<file path="config.mk">
export PLATFORM = ihp-sg13g2
export DESIGN_NAME = mult_div_unit
export DESIGN_NICKNAME = d
export VERILOG_FILES = /design/src/rtl/mult_div_unit_pkg.sv /design/src/rtl/mult_div_unit_sign_fixup.sv /design/src/rtl/mult_div_unit.sv
export SDC_FILE = /design/constraint.sdc
export NUM_CORES = 1
export LEC_CHECK = 0
export ABC_AREA = 1
export BUFFER_PORTS_ARGS = -buffer_cell sg13g2_buf_2
export CAP_MARGIN = 20
export CORE_UTILIZATION = 28
export CTS_BUF_LIST = sg13g2_buf_8
export DETAILED_ROUTE_END_ITERATION = 16
export PLACE_DENSITY = 0.53
export REMOVE_ABC_BUFFERS = 1
export SYNTH_ARGS = -nofsm -noshare
export SYNTH_HDL_FRONTEND = slang
export SYNTH_SLANG_ARGS = --single-unit
</file>
<file path="constraint.sdc">
create_clock -name clk -period 4.2 [get_ports clk]
set_clock_uncertainty 0.15 [all_clocks]
set_input_delay 0.21 -clock clk [delete_from_list [all_inputs] [get_ports clk]]
set_output_delay 0.21 -clock clk [all_outputs]
set_load 0.05 [all_outputs]
</file>
<file path="src/rtl/mult_div_unit_pkg.sv">
// Shared definitions for the iterative multiply/divide unit and its control FSM.
package mult_div_unit_pkg;

  localparam int DEF_WIDTH = 32;

  typedef enum logic [1:0] {
    S_IDLE = 2'd0,
    S_MULT = 2'd1,
    S_DIV  = 2'd2,
    S_DONE = 2'd3
  } md_state_t;

  // Iteration counter width for a given operand width.
  function automatic int md_cnt_w(input int w);
    return (w > 1) ? $clog2(w) : 1;
  endfunction

endpackage

</file>
<file path="src/rtl/mult_div_unit_sign_fixup.sv">
// sign_fixup: conditional two's-complement negate. Used both to take the
// magnitude of signed operands and to restore the sign of final results.
module mult_div_unit_sign_fixup #(
  parameter int W = 32
) (
  input  logic         i_neg,
  input  logic [W-1:0] i_val,
  output logic [W-1:0] o_val
);

  // Magnitude of the most negative value wraps to itself, which read as
  // unsigned is exactly 2^(W-1) -- the desired abs result.
  assign o_val = i_neg ? (~i_val + W'(1)) : i_val;

endmodule

</file>
<file path="src/rtl/mult_div_unit.sv">
// Iterative signed multiply/divide: one shift-add or restoring-divide step per
// cycle, W steps per operation, results written to hi/lo with a done pulse.
module mult_div_unit
  import mult_div_unit_pkg::*;
#(
  parameter int WIDTH = DEF_WIDTH
) (
  input  logic             clk,
  input  logic             reset,
  input  logic             start_mult,
  input  logic             start_div,
  input  logic [WIDTH-1:0] a,
  input  logic [WIDTH-1:0] b,
  output logic             busy,
  output logic             done,
  output logic             div_zero,
  output logic [WIDTH-1:0] hi,
  output logic [WIDTH-1:0] lo
);

  localparam int W  = WIDTH;
  localparam int CW = md_cnt_w(WIDTH);

  md_state_t          r_state, w_state_nxt;
  logic [CW-1:0]      r_cnt;
  logic [2*W-1:0]     r_acc;      // mult: {partial, multiplier}; div: {remainder, dividend/quotient}
  logic [W-1:0]       r_dvs;      // multiplicand or divisor magnitude
  logic               r_sign_q;   // product / quotient sign
  logic               r_sign_r;   // remainder sign (dividend sign)
  logic               r_dz;
  logic [W-1:0]       r_hi, r_lo;

  logic [W-1:0]       w_abs_a, w_abs_b;
  logic               w_b_zero, w_last;
  logic [W:0]         w_madd;
  logic [2*W-1:0]     w_mul_nxt;
  logic [2*W-1:0]     w_sh;
  logic [W:0]         w_trial;
  logic [2*W-1:0]     w_div_nxt;
  logic [2*W-1:0]     w_prod_fix;
  logic [W-1:0]       w_quo_fix, w_rem_fix;

  assign w_b_zero = (b == '0);
  assign w_last   = (r_cnt == CW'(W-1));

  mult_div_unit_sign_fixup #(.W(W)) u_abs_a (
    .i_neg(a[W-1]), .i_val(a), .o_val(w_abs_a)
  );
  mult_div_unit_sign_fixup #(.W(W)) u_abs_b (
    .i_neg(b[W-1]), .i_val(b), .o_val(w_abs_b)
  );

  // Shift-add step: conditionally add multiplicand to the upper half, then shift right.
  assign w_madd    = {1'b0, r_acc[2*W-1:W]} + (r_acc[0] ? {1'b0, r_dvs} : '0);
  assign w_mul_nxt = {w_madd, r_acc[W-1:1]};

  // Restoring step: shift left, trial-subtract divisor, keep if no borrow.
  // The remainder never reaches 2^(W-1), so dropping the top bit on shift is safe.
  assign w_sh      = {r_acc[2*W-2:0], 1'b0};
  assign w_trial   = {1'b0, w_sh[2*W-1:W]} - {1'b0, r_dvs};
  assign w_div_nxt = w_trial[W] ? w_sh : {w_trial[W-1:0], w_sh[W-1:1], 1'b1};

  mult_div_unit_sign_fixup #(.W(2*W)) u_fix_prod (
    .i_neg(r_sign_q), .i_val(w_mul_nxt), .o_val(w_prod_fix)
  );
  mult_div_unit_sign_fixup #(.W(W)) u_fix_quo (
    .i_neg(r_sign_q), .i_val(w_div_nxt[W-1:0]), .o_val(w_quo_fix)
  );
  mult_div_unit_sign_fixup #(.W(W)) u_fix_rem (
    .i_neg(r_sign_r), .i_val(w_div_nxt[2*W-1:W]), .o_val(w_rem_fix)
  );

  // State register.
  always_ff @(posedge clk or negedge reset) begin
    if (!reset) r_state <= S_IDLE;
    else        r_state <= w_state_nxt;
  end

  // Next-state logic; mult wins when both starts arrive together.
  always_comb begin
    w_state_nxt = r_state;
    case (r_state)
      S_IDLE: begin
        if (start_mult)     w_state_nxt = S_MULT;
        else if (start_div) w_state_nxt = w_b_zero ? S_DONE : S_DIV;
      end
      S_MULT:  if (w_last) w_state_nxt = S_DONE;
      S_DIV:   if (w_last) w_state_nxt = S_DONE;
      S_DONE:  w_state_nxt = S_IDLE;
      default: w_state_nxt = S_IDLE;
    endcase
  end

  // Datapath: operand capture, per-cycle iteration, result write-back.
  always_ff @(posedge clk or negedge reset) begin
    if (!reset) begin
      r_cnt    <= '0;
      r_acc    <= '0;
      r_dvs    <= '0;
      r_sign_q <= 1'b0;
      r_sign_r <= 1'b0;
      r_dz     <= 1'b0;
      r_hi     <= '0;
      r_lo     <= '0;
    end else begin
      case (r_state)
        S_IDLE: begin
          if (start_mult) begin
            r_acc    <= {{W{1'b0}}, w_abs_a};
            r_dvs    <= w_abs_b;
            r_sign_q <= a[W-1] ^ b[W-1];
            r_sign_r <= 1'b0;
            r_cnt    <= '0;
          end else if (start_div) begin
            if (w_b_zero) begin
              r_dz <= 1'b1;
            end else begin
              r_acc    <= {{W{1'b0}}, w_abs_a};
              r_dvs    <= w_abs_b;
              r_sign_q <= a[W-1] ^ b[W-1];
              r_sign_r <= a[W-1];
              r_cnt    <= '0;
            end
          end
        end
        S_MULT: begin
          r_acc <= w_mul_nxt;
          r_cnt <= r_cnt + CW'(1);
          if (w_last) begin
            r_hi <= w_prod_fix[2*W-1:W];
            r_lo <= w_prod_fix[W-1:0];
          end
        end
        S_DIV: begin
          r_acc <= w_div_nxt;
          r_cnt <= r_cnt + CW'(1);
          if (w_last) begin
            r_hi <= w_rem_fix;
            r_lo <= w_quo_fix;
          end
        end
        S_DONE: begin
          r_dz  <= 1'b0;
          r_cnt <= '0;
        end
        default: ;
      endcase
    end
  end

  assign busy     = (r_state == S_MULT) || (r_state == S_DIV);
  assign done     = (r_state == S_DONE);
  assign div_zero = r_dz;
  assign hi       = r_hi;
  assign lo       = r_lo;

endmodule
</file>
==> summary.txt, run 1 <==
CP peak stage delay - 220 ps
Seq pwr share - 27.8%
Worst IR drop on VDD - 8.02 mV
Initial DRC count - 996
Metal3 Use GR - 13.7%
Fmax - 224 MHz
Core Area - 94400 sq um
Num tapcells - 0
Metal2 GRT Util - 20.5%
# fillers - 6421
Setup TNS - -2540 ps
Hold Crit Class - in -> async
Hold WS - 32.1 ps
Combined area of all synthesized cells - 26700 sq um
Max-fanout violation count - 1
Worst path arrival time - 4520 ps
Metal4 WL post-DR - 4040 um
Non-filler cells, final - 3077
Hpwl dp - 59700 um
FF-to-FF path depth - 45
DR vias/cell - 5.86
Router iterations before antenna repair - 5
Post-synth top area share - 31.2%
Rows - 81
RSZ-0062 raised after global routing - yes
Largest net degree at the start of global routing - 17
Final wirelength - 77600 um
GRT Total Usage - 8.53%
Failing checks - max-fanout violations, negative setup slack
Share of layout cells above drive strength 1 - 12.6%
CP Data Required Time - 4260 ps
Leak - 3880 nW
PwrDens - 331 nW/um^2
Fin crit share - 106%
CTS buffer count - 49
Yosys warns - 1
Worst setup EP type - flip-flop
Slowest CP cell - nand4_1
Worst Tran Pin Value - 371 ps
Most common cell after layout, fill and taps aside - buf_1
CP max FO - 6
Synth top area cells - dfrbpq_1 31%, nand2_1 9.0%, a21oi_1 8.6%
# diodes - 0
Final ANT Viol Nets - 0
H-tree Lvls - 5
Most frequent cells in the layout - 656 x buf_1, 281 x nand2_1, 271 x inv_1
Metal2 WL - 39100 um
Clock Power Share - 12.4%
Placed cell count - 2717
GRT overflow - 0
Initial antenna violation count - 0
R2r startpoint - r_dvs[1]
Syn Inst Count - 2323
Int Power - 6.46 mW
Deepest clock path buffer count - 3
Die Span Y - 344 um
DRC - 0
Seq. cell area - 8340 sq um
Area grow syn2layout - 27.9%
DR vias - 18000
IO Count - 135
Gpl congestion - 0.494
FF-to-FF End - hi[31]
Library cells used by synthesis - 33
Logic pwr share - 59.8%
Leading area contributor after synthesis - dfrbpq_1
Clock tree sinks - 170
Metal4 Usage GRT - 0.550%
CP most frequent cell - nand2_2
Post-layout nets - 3137
Clock-pin slew of the registers on the worst-case setup and hold paths - 30 ps
Sw Pwr - 4.84 mW
Wire length on Metal3 - 34400 um
Crit path time final - 4450 ps
TritonCTS clock tree - built
Final worst setup slack - -255 ps
Setup violators final - 18
Sw Ratio - 42.8%
Status - complete, but fails checks
Full die area - 118000 sq um
CTS root buf - buf_8
Later-pin clock latency in the skew report - 330 ps
Routed len/inst - 25.2 um
Die X - 344 um
Setup slack, reg-to-reg - -250 ps
Fin. max-slew vios - 0
Busiest grt layer - Metal2
Hold Vio Cnt, Final - 0
Yosys reg bits - 170
Max-slew headroom - 85.2%
Mean Syn Cell Area - 11.5 sq um
Sequential area share after synthesis - 31.2%
Starting Density - 28.3%
Vias in the first global route - 17900
Port Buffers - 134
Global-route wire length before repair - 119000 um
Maxcap violations - 0
CP Launch Type - flip-flop
Setup Crit Path Kind - reg -> reg
Area of the multi-input gates - 15800 sq um
-- critical path, delay by kind of cell (launching register included) --
family	cells	cell delay, ps
flip-flops	1	190
AO/OA/AOI/OAI	1	90
buffers and inverters	6	580
AND/OR/NAND/NOR	38	3350
-- Yosys cell counts --
| cell type | instances |
|---|---|
| nand2b_2 | 1 |
| dfrbpq_1 | 170 |
| and2_1 | 23 |
| a22oi_1 | 89 |
| a21o_1 | 18 |
| inv_4 | 4 |
| a221oi_1 | 4 |
| and3_1 | 29 |
| xnor2_1 | 60 |
| nand2_1 | 333 |
| or2_1 | 3 |
| nand3b_1 | 30 |
| nor4_1 | 9 |
| inv_2 | 5 |
| nand2b_1 | 37 |
| nor3_1 | 93 |
| buf_4 | 2 |
| a21oi_1 | 254 |
| nor2b_2 | 1 |
| nand4_1 | 9 |
| inv_1 | 266 |
| nor2_2 | 18 |
| buf_1 | 154 |
| nor2b_1 | 42 |
| xor2_1 | 32 |
| nor2_1 | 270 |
| nor3_2 | 4 |
| nand3_1 | 135 |
| o21ai_1 | 183 |
| buf_8 | 4 |
| nand2_2 | 17 |
| buf_2 | 21 |
| mux2_1 | 3 |
-- how the worst max path moves through the flow --
stage,depth (start not counted),slack (ps),to,from
after floorplan,9,-2120,hi[27],r_state[1]
after global placement,42,-400,r_acc[8],b[0]
after detailed placement,44,-380,hi[31],r_dvs[1]
after CTS,45,-80,hi[31],r_dvs[1]
after global routing,45,-630,hi[31],r_dvs[1]
final,45,-250,hi[31],r_dvs[1]
-- cell type report --
cell class	instances	area share (%)
multi-input combinational	1697	46.2
sequential	170	24.4
timing repair buffer	876	21.3
inverter	275	4.53
clock buffer	49	3.38
clock inverter	10	0.159
-- power by group through the flow --
stage	logic [mW]	registers [mW]	clock network [mW]
after floorplan	3.62	3.14	0
after global placement	5.67	3.14	0
after detailed placement	5.76	3.15	0
after CTS	6.48	3.13	1.41
after global routing	7.53	3.18	1.49
final	6.76	3.14	1.40
-- routing by layer --
layer / vias up / share of wire (%)
Metal2: 8205 / 50
Metal5: - / 0.018
Metal1: 9239 / -
Metal3: 584 / 44
Metal4: 2 / 5.2
-- what timing repair did --
| action | in CTS | in global routing |
|---|---|---|
| setup buffers | 296 | 48 |
| hold buffers | 28 | 0 |
| endpoints found under the setup margin | 21 | 136 |
| gates resized for setup | 49 | 77 |
| pin swaps | 24 | 62 |
| endpoints found under the hold margin | 29 | 0 |
-- sequential cells by signal (all words and copies together) (netlist names) --
signal and flops:
r_cnt 5, hi 32, lo 32, r_dvs 32, div_zero 1, r_state 2, r_acc 64, r_sign_q 1
r_sign_r 1
-- logic make-up after synthesis --
family          Yosys count  share of synthesized area (%)
buf+inv                 456                           11.1
simple gates           1054                           33.0
compound gates          548                           19.5
mux                       3                          0.204
xor+xnor                 92                           5.00
flops                   170                           31.2
-- metrics by stage --
step | utilization, % | setup slack [ps] | instance area, sq um | total power, mW
floorplan | - | -2120 | 25300 | 6.75
global placement | 31.8 | -401 | 30000 | 8.81
detailed placement | 31.8 | -383 | 30000 | 8.91
CTS | 36.0 | -81.4 | 33900 | 11.0
global route | 36.2 | -634 | 34200 | 12.2
finish | 36.2 | -255 | 34200 | 11.3
Note: power is estimated with default switching activity, not from simulation.
==> run 2: changes to the inputs <==
--- a/config.mk
+++ b/config.mk
@@ -8,10 +8,10 @@
 export ABC_AREA = 1
 export BUFFER_PORTS_ARGS = -buffer_cell sg13g2_buf_2
 export CAP_MARGIN = 20
-export CORE_UTILIZATION = 28
+export CORE_UTILIZATION = 57
 export CTS_BUF_LIST = sg13g2_buf_8
 export DETAILED_ROUTE_END_ITERATION = 16
-export PLACE_DENSITY = 0.53
+export PLACE_DENSITY = 0.88
 export REMOVE_ABC_BUFFERS = 1
 export SYNTH_ARGS = -nofsm -noshare
 export SYNTH_HDL_FRONTEND = slang
==> run 2 against run 1 <==
Net effect:
- non-clock buffer count is 291 lower
- the flow still finishes with violations (max-fanout violations, negative setup slack)
- critical path type unchanged
- fmax is 0.83% higher
- largest cell class unchanged
- power is 6.5% lower
==> summary.txt, run 2 (synthesis gave the netlist of run 1 again) <==
Most common cell after layout, fill and taps aside - buf_1 (unchanged)
Largest net degree at the start of global routing - 17 (unchanged)
Core Area - 45700 sq um (was 94400 sq um)
Global-route wire length before repair - 103000 um (was 119000 um)
Rows - 56 (was 81)
Fmax - 226 MHz (was 224 MHz)
Final ANT Viol Nets - 0 (unchanged)
Final Power - 10.6 mW (was 11.3 mW)
Worst Tran Pin Value - 413 ps (was 371 ps)
Routed len/inst - 24.8 um (was 25.2 um)
Clock-pin slew of the registers on the worst-case setup and hold paths - 30 ps (about the same)
Hold WS - 16.6 ps (was 32.1 ps)
CTS buffer count - 49 (unchanged)
CP max FO - 4 (was 6)
CP most frequent cell - buf_1 (was nand2_2)
DR vias - 18100 (was 18000)
Die X - 251 um (was 344 um)
Setup violators final - 16 (was 18)
Setup Crit Path Kind - reg -> reg (unchanged)
DRC - 0 (unchanged)
Hpwl dp - 52200 um (was 59700 um)
TritonCTS clock tree - built (unchanged)
Deepest clock path buffer count - 3 (unchanged)
Post-DP Area - 29300 sq um (was 30000 sq um)
Worst path arrival time - 4450 ps (was 4520 ps)
GRT Total Usage - 13.4% (was 8.53%)
Fin. max-slew vios - 0 (unchanged)
Placed cell count - 2623 (was 2717)
Vias in the first global route - 16400 (was 17900)
Largest register FFs - 64 (unchanged)
CP peak stage delay - 170 ps (was 220 ps)
Final core utilization - 69.6% (was 36.2%)
Max-slew headroom - 83.5% (was 85.2%)
Share of layout cells above drive strength 1 - 12.6% (about the same)
Router iterations before antenna repair - 5 (unchanged)
Hold Vio Cnt, Final - 0 (unchanged)
Most frequent cells in the layout - 366 x buf_1, 311 x nand2_1, 271 x inv_1 (was 656 x buf_1, 281 x nand2_1, 271 x inv_1)
Metal2 WL - 31900 um (was 39100 um)
Top reg by flops - r_acc (unchanged)
Later-pin clock latency in the skew report - 310 ps (was 330 ps)
# diodes - 0 (unchanged)
Full die area - 63200 sq um (was 118000 sq um)
Leak - 1080 nW (was 3880 nW)
DR vias/cell - 6.48 (was 5.86)
CP Data Required Time - 4240 ps (was 4260 ps)
GRT overflow - 0 (unchanged)
RSZ-0062 raised after global routing - yes (unchanged)
Metal3 Use GR - 20.3% (was 13.7%)
Post-layout nets - 2846 (was 3137)
Starting Density - 58.4% (was 28.3%)
Area grow syn2layout - 19.2% (was 27.9%)
Wire length on Metal3 - 28100 um (was 34400 um)
Final wirelength - 69200 um (was 77600 um)
Setup WS pre-CTS - -344 ps (was -383 ps)
Fin crit share - 105% (was 106%)
IO Count - 135 (unchanged)
Final worst setup slack - -218 ps (was -255 ps)
Hold Crit Class - in -> reg (was in -> async)
Crit path time final - 4420 ps (was 4450 ps)
Initial antenna violation count - 0 (unchanged)
Worst setup EP type - flip-flop (unchanged)
Clock tree sinks - 170 (unchanged)
Gpl congestion - 0.530 (was 0.494)
Metal2 GRT Util - 33.2% (was 20.5%)
Worst IR drop on VDD - 7.96 mV (was 8.02 mV)
Initial DRC count - 1484 (was 996)
CTS root buf - buf_8 (unchanged)
Status - complete, but fails checks (unchanged)
Final instance area - 31800 sq um (was 34200 sq um)
Port Buffers - 134 (unchanged)
Metal4 Usage GRT - 1.70% (was 0.550%)
Non-filler cells, final - 2786 (was 3077)
Busiest grt layer - Metal2 (unchanged)
Max-fanout violation count - 1 (unchanged)
Maxcap violations - 0 (unchanged)
H-tree Lvls - 5 (unchanged)
PwrDens - 332 nW/um^2 (was 331 nW/um^2)
# fillers - 2191 (was 6421)
Num tapcells - 0 (unchanged)
Failing checks - max-fanout violations, negative setup slack (unchanged)
Metal4 WL post-DR - 9090 um (was 4040 um)
Die Span Y - 251 um (was 344 um)
Slowest CP cell - dfrbpq_1 (was nand4_1)
Setup TNS - -2390 ps (was -2540 ps)
CP Launch Type - flip-flop (unchanged)
run 2: cell count changes in the layout (fill, tap and decap cells not counted), moves of 3 or more:
cell	delta
nand2_1	+30
nor2b_2	-3
a21oi_1	+4
buf_1	-290
buf_4	-4
a21oi_2	-4
inv_4	-3
nand2_2	-30
nor2b_1	+3
buf_2	+3
run 2: power breakdown:
group	internal, mW	switching (mW)	total [mW]
clock	0.862	0.528	1.39
combinational	2.26	3.77	6.03
sequential	2.85	0.306	3.16
run 2: layout make-up:
type / count / area, sq um / share of cell area, %
Multi-Input combinational cell: 1697 / 15600 / 49.1
Sequential cell: 170 / 8340 / 26.2
Timing Repair Buffer: 585 / 5090 / 16.0
Inverter: 275 / 1550 / 4.86
Clock buffer: 49 / 1160 / 3.63
Clock inverter: 10 / 54.4 / 0.171
run 2: critical path: cells and delay by family (launching register included):
| kind | cells | cell delay [ps] |
|---|---|---|
| and+or+nand+nor | 19 | 1550 |
| DFF | 1 | 170 |
| buffers and inverters | 29 | 2130 |
| AOI/OAI and AO/OA | 3 | 260 |
run 2: what timing repair did:
action                     CTS  global route
setup buffers                2            82
pin swaps                    1            39
hold buffers                28             0
hold endpoints to repair    29             0
setup endpoints to repair   10           135
resized for setup            2            77
run 2: worst paths after layout:
| path | start | to | slack [ps] | cells past startpoint |
|---|---|---|---|---|
| worst max register to register | r_dvs[1] | hi[27] | -220 | 51 |
| worst min-delay path | b[11] | r_dvs[11] | 20 | 3 |
| max in group asynchronous | reset | lo[13] | 2320 | 7 |
| worst min register to register | lo[9] | lo[9] | 140 | 2 |
| min in group asynchronous | reset | r_dvs[0] | 380 | 2 |
| worst max-delay path | r_dvs[1] | hi[27] | -220 | 51 |
run 2: metal layers:
layer   vias to the layer above  share of wire [%]
Metal1                     8650                  -
Metal4                       22                 13
Metal3                     1290                 41
Metal5                        -               0.13
Metal2                     8091                 46
==> run 3: changes to the inputs <==
--- a/config.mk
+++ b/config.mk
@@ -8,7 +8,9 @@
 export ABC_AREA = 1
 export BUFFER_PORTS_ARGS = -buffer_cell sg13g2_buf_2
 export CAP_MARGIN = 20
-export CORE_UTILIZATION = 57
+export CELL_PAD_IN_SITES_DETAIL_PLACEMENT = 0
+export CELL_PAD_IN_SITES_GLOBAL_PLACEMENT = 2
+export CORE_UTILIZATION = 34
 export CTS_BUF_LIST = sg13g2_buf_8
 export DETAILED_ROUTE_END_ITERATION = 16
 export PLACE_DENSITY = 0.88
==> constraint.sdc (replaced) <==
create_clock -name clk -period 4.2 [get_ports clk]
set_clock_uncertainty 0.15 [all_clocks]
set_input_delay 0.42 -clock clk [delete_from_list [all_inputs] [get_ports clk]]
set_output_delay 0.42 -clock clk [all_outputs]
set_load 0.05 [all_outputs]
==> run 3 against run 2 <==
Net effect:
- the flow still finishes with violations (max-fanout violations, negative setup slack)
- die area rose by 57%
- largest power group unchanged
- global-route usage fell by 3.4 points
- critical path depth rose by 5
==> summary.txt, run 3 (synthesis gave the netlist of run 1 again) <==
Worst IR drop on VDD - 12.0 mV (was 7.96 mV)
DR vias/cell - 5.80 (was 6.48)
Setup Crit Path Kind - reg -> reg (unchanged)
PwrDens - 330 nW/um^2 (was 332 nW/um^2)
Max-slew headroom - 84.9% (was 83.5%)
Num tapcells - 0 (unchanged)
Initial DRC count - 1074 (was 1484)
DRC - 0 (unchanged)
IO Count - 135 (unchanged)
# fillers - 4952 (was 2191)
Deepest clock path buffer count - 3 (unchanged)
Status - complete, but fails checks (unchanged)
Setup violators final - 13 (was 16)
Post-DP Area - 30300 sq um (was 29300 sq um)
Setup slack, reg-to-reg - -260 ps (was -220 ps)
FF-to-FF path depth - 56 (was 51)
Leak - 2800 nW (was 1080 nW)
Maxcap violations - 0 (unchanged)
Worst setup EP type - flip-flop (unchanged)
Routed len/inst - 24.9 um (was 24.8 um)
Most common cell after layout, fill and taps aside - buf_1 (unchanged)
Worst hold endpoint - hi[27] (was r_dvs[11])
Worst path arrival time - 4520 ps (was 4450 ps)
Hpwl dp - 58600 um (was 52200 um)
Metal3 Use GR - 16.9% (was 20.3%)
Largest net degree at the start of global routing - 17 (unchanged)
CP max FO - 2 (was 4)
Non-filler cells, final - 3130 (was 2786)
Clock-pin slew of the registers on the worst-case setup and hold paths - 30 ps (about the same)
DR vias - 18200 (was 18100)
CP Launch Type - flip-flop (unchanged)
Clock Power Share - 12.4% (was 13.1%)
Slowest CP cell - dfrbpq_2 (was dfrbpq_1)
CP most frequent cell - buf_1 (unchanged)
CP Data Required Time - 4260 ps (was 4240 ps)
Rows - 73 (was 56)
H-tree Lvls - 5 (unchanged)
Fin. max-slew vios - 0 (unchanged)
Logic pwr share - 60.1% (was 57.0%)
CTS buffer count - 49 (unchanged)
Metal4 Usage GRT - 0.621% (was 1.70%)
Later-pin clock latency in the skew report - 340 ps (was 310 ps)
Port Buffers - 134 (unchanged)
Final instance area - 34700 sq um (was 31800 sq um)
Sw Ratio - 42.7% (was 43.5%)
Vias in the first global route - 17800 (was 16400)
Gpl congestion - 0.497 (was 0.530)
Global-route wire length before repair - 117000 um (was 103000 um)
Failing checks - max-fanout violations, negative setup slack (unchanged)
Final ANT Viol Nets - 0 (unchanged)
Full die area - 99400 sq um (was 63200 sq um)
Fin crit share - 106% (was 105%)
Seq pwr share - 27.5% (was 29.9%)
# diodes - 0 (unchanged)
Placed cell count - 2755 (was 2623)
Fmax - 224 MHz (was 226 MHz)
GRT Total Usage - 10.1% (was 13.4%)
Initial antenna violation count - 0 (unchanged)
Metal2 GRT Util - 23.4% (was 33.2%)
Core Area - 77200 sq um (was 45700 sq um)
Busiest grt layer - Metal2 (unchanged)
RSZ-0062 raised after global routing - yes (unchanged)
GRT overflow - 0 (unchanged)
Largest register FFs - 64 (unchanged)
Final worst setup slack - -264 ps (was -218 ps)
Most frequent cells in the layout - 712 x buf_1, 263 x nand2_1, 262 x inv_1 (was 366 x buf_1, 311 x nand2_1, 271 x inv_1)
CTS Hold Bufs - 0 (was 28)
TritonCTS clock tree - built (unchanged)
Clock tree sinks - 170 (unchanged)
Max-fanout violation count - 1 (unchanged)
R2r startpoint - r_acc[2] (was r_dvs[1])
Crit path time final - 4460 ps (was 4420 ps)
HP Start - hi[27] (was b[11])
Starting Density - 34.6% (was 58.4%)
WHS Path Cells - 2 (was 3)
Setup WS pre-CTS - -702 ps (was -344 ps)
Router iterations before antenna repair - 5 (unchanged)
Hold Vio Cnt, Final - 0 (unchanged)
CP peak stage delay - 190 ps (was 170 ps)
Final wirelength - 77900 um (was 69200 um)
Area grow syn2layout - 29.9% (was 19.2%)
Share of layout cells above drive strength 1 - 14.9% (was 12.6%)
CTS root buf - buf_8 (unchanged)
Post-layout nets - 3190 (was 2846)
Hold Crit Class - reg -> reg (was in -> reg)
Top reg by flops - r_acc (unchanged)
Int Power - 6.57 mW (was 5.98 mW)
Die Span Y - 315 um (was 251 um)
Die X - 315 um (was 251 um)
FF-to-FF End - lo[30] (was hi[27])
Worst Tran Pin Value - 378 ps (was 413 ps)
Sw Pwr - 4.89 mW (was 4.60 mW)
## run 3: cell types whose count changed in the layout (fill, tap and decap cells not counted), sizes merged
cell / previous run / this run
buf: 606 / 978
dlygate4sd3: 28 / 0
## run 3: metal layers
layer	wire length [um]	vias up	part of all wire [%]
Metal5	54	-	0.069
Metal4	4070	12	5.2
Metal3	35400	556	45
Metal2	38500	8229	49
Metal1	-	9356	-
## run 3: worst max-delay path: cells and delay by family, from the launching register on
family	cells	cell delay (ps)
and+or+nand+nor	11	990
buffers and inverters	42	2740
AOI/OAI and AO/OA	3	270
DFF	1	190
## run 3: final cells by class
type / instances / area (sq um) / area share (%)
clock buffer: 49 / 1160 / 3.33
clock inverter: 10 / 54.4 / 0.157
inverter: 275 / 1560 / 4.51
multi-input combinational: 1697 / 16000 / 46.0
sequential: 170 / 8340 / 24.0
timing repair buffer: 929 / 7610 / 21.9
## run 3: power groups by stage
stage	sequential, mW	combinational (mW)	clock, mW
after global placement	3.15	5.78	0
after CTS	3.14	6.50	1.43
after floorplan	3.14	3.62	0
after global routing	3.19	7.67	1.51
final	3.15	6.89	1.42
after detailed placement	3.15	5.88	0
## run 3: worst max-delay path by stage
stage | from | endpoint | slack [ps]
after floorplan | r_state[1] | hi[27] | -2120
after global placement | b[0] | r_cnt[3] | -610
after detailed placement | b[0] | r_cnt[3] | -700
after CTS | r_dvs[1] | hi[31] | -160
after global routing | r_acc[3] | hi[31] | -600
final | r_acc[2] | lo[30] | -260
## run 3: stage by stage
stage / setup TNS [ps] / hold WS [ps] / utilization [%] / power (mW)
3_5_place_dp: -70210 / 132 / 39.2 / 9.03
4_1_cts: -1620 / 111 / 43.3 / 11.1
3_3_place_gp: -62170 / 129 / 39.2 / 8.94
6_report: -1420 / 136 / 44.9 / 11.5
2_1_floorplan: -109630 / 122 / - / 6.75
5_1_grt: -9830 / 101 / 44.9 / 12.4
## run 3: what timing repair did
action	4_1_cts	5_1_grt
resized for setup	62	144
setup endpoints to repair	151	161
pin swaps	29	78
gates cloned	0	0
setup buffers	234	177
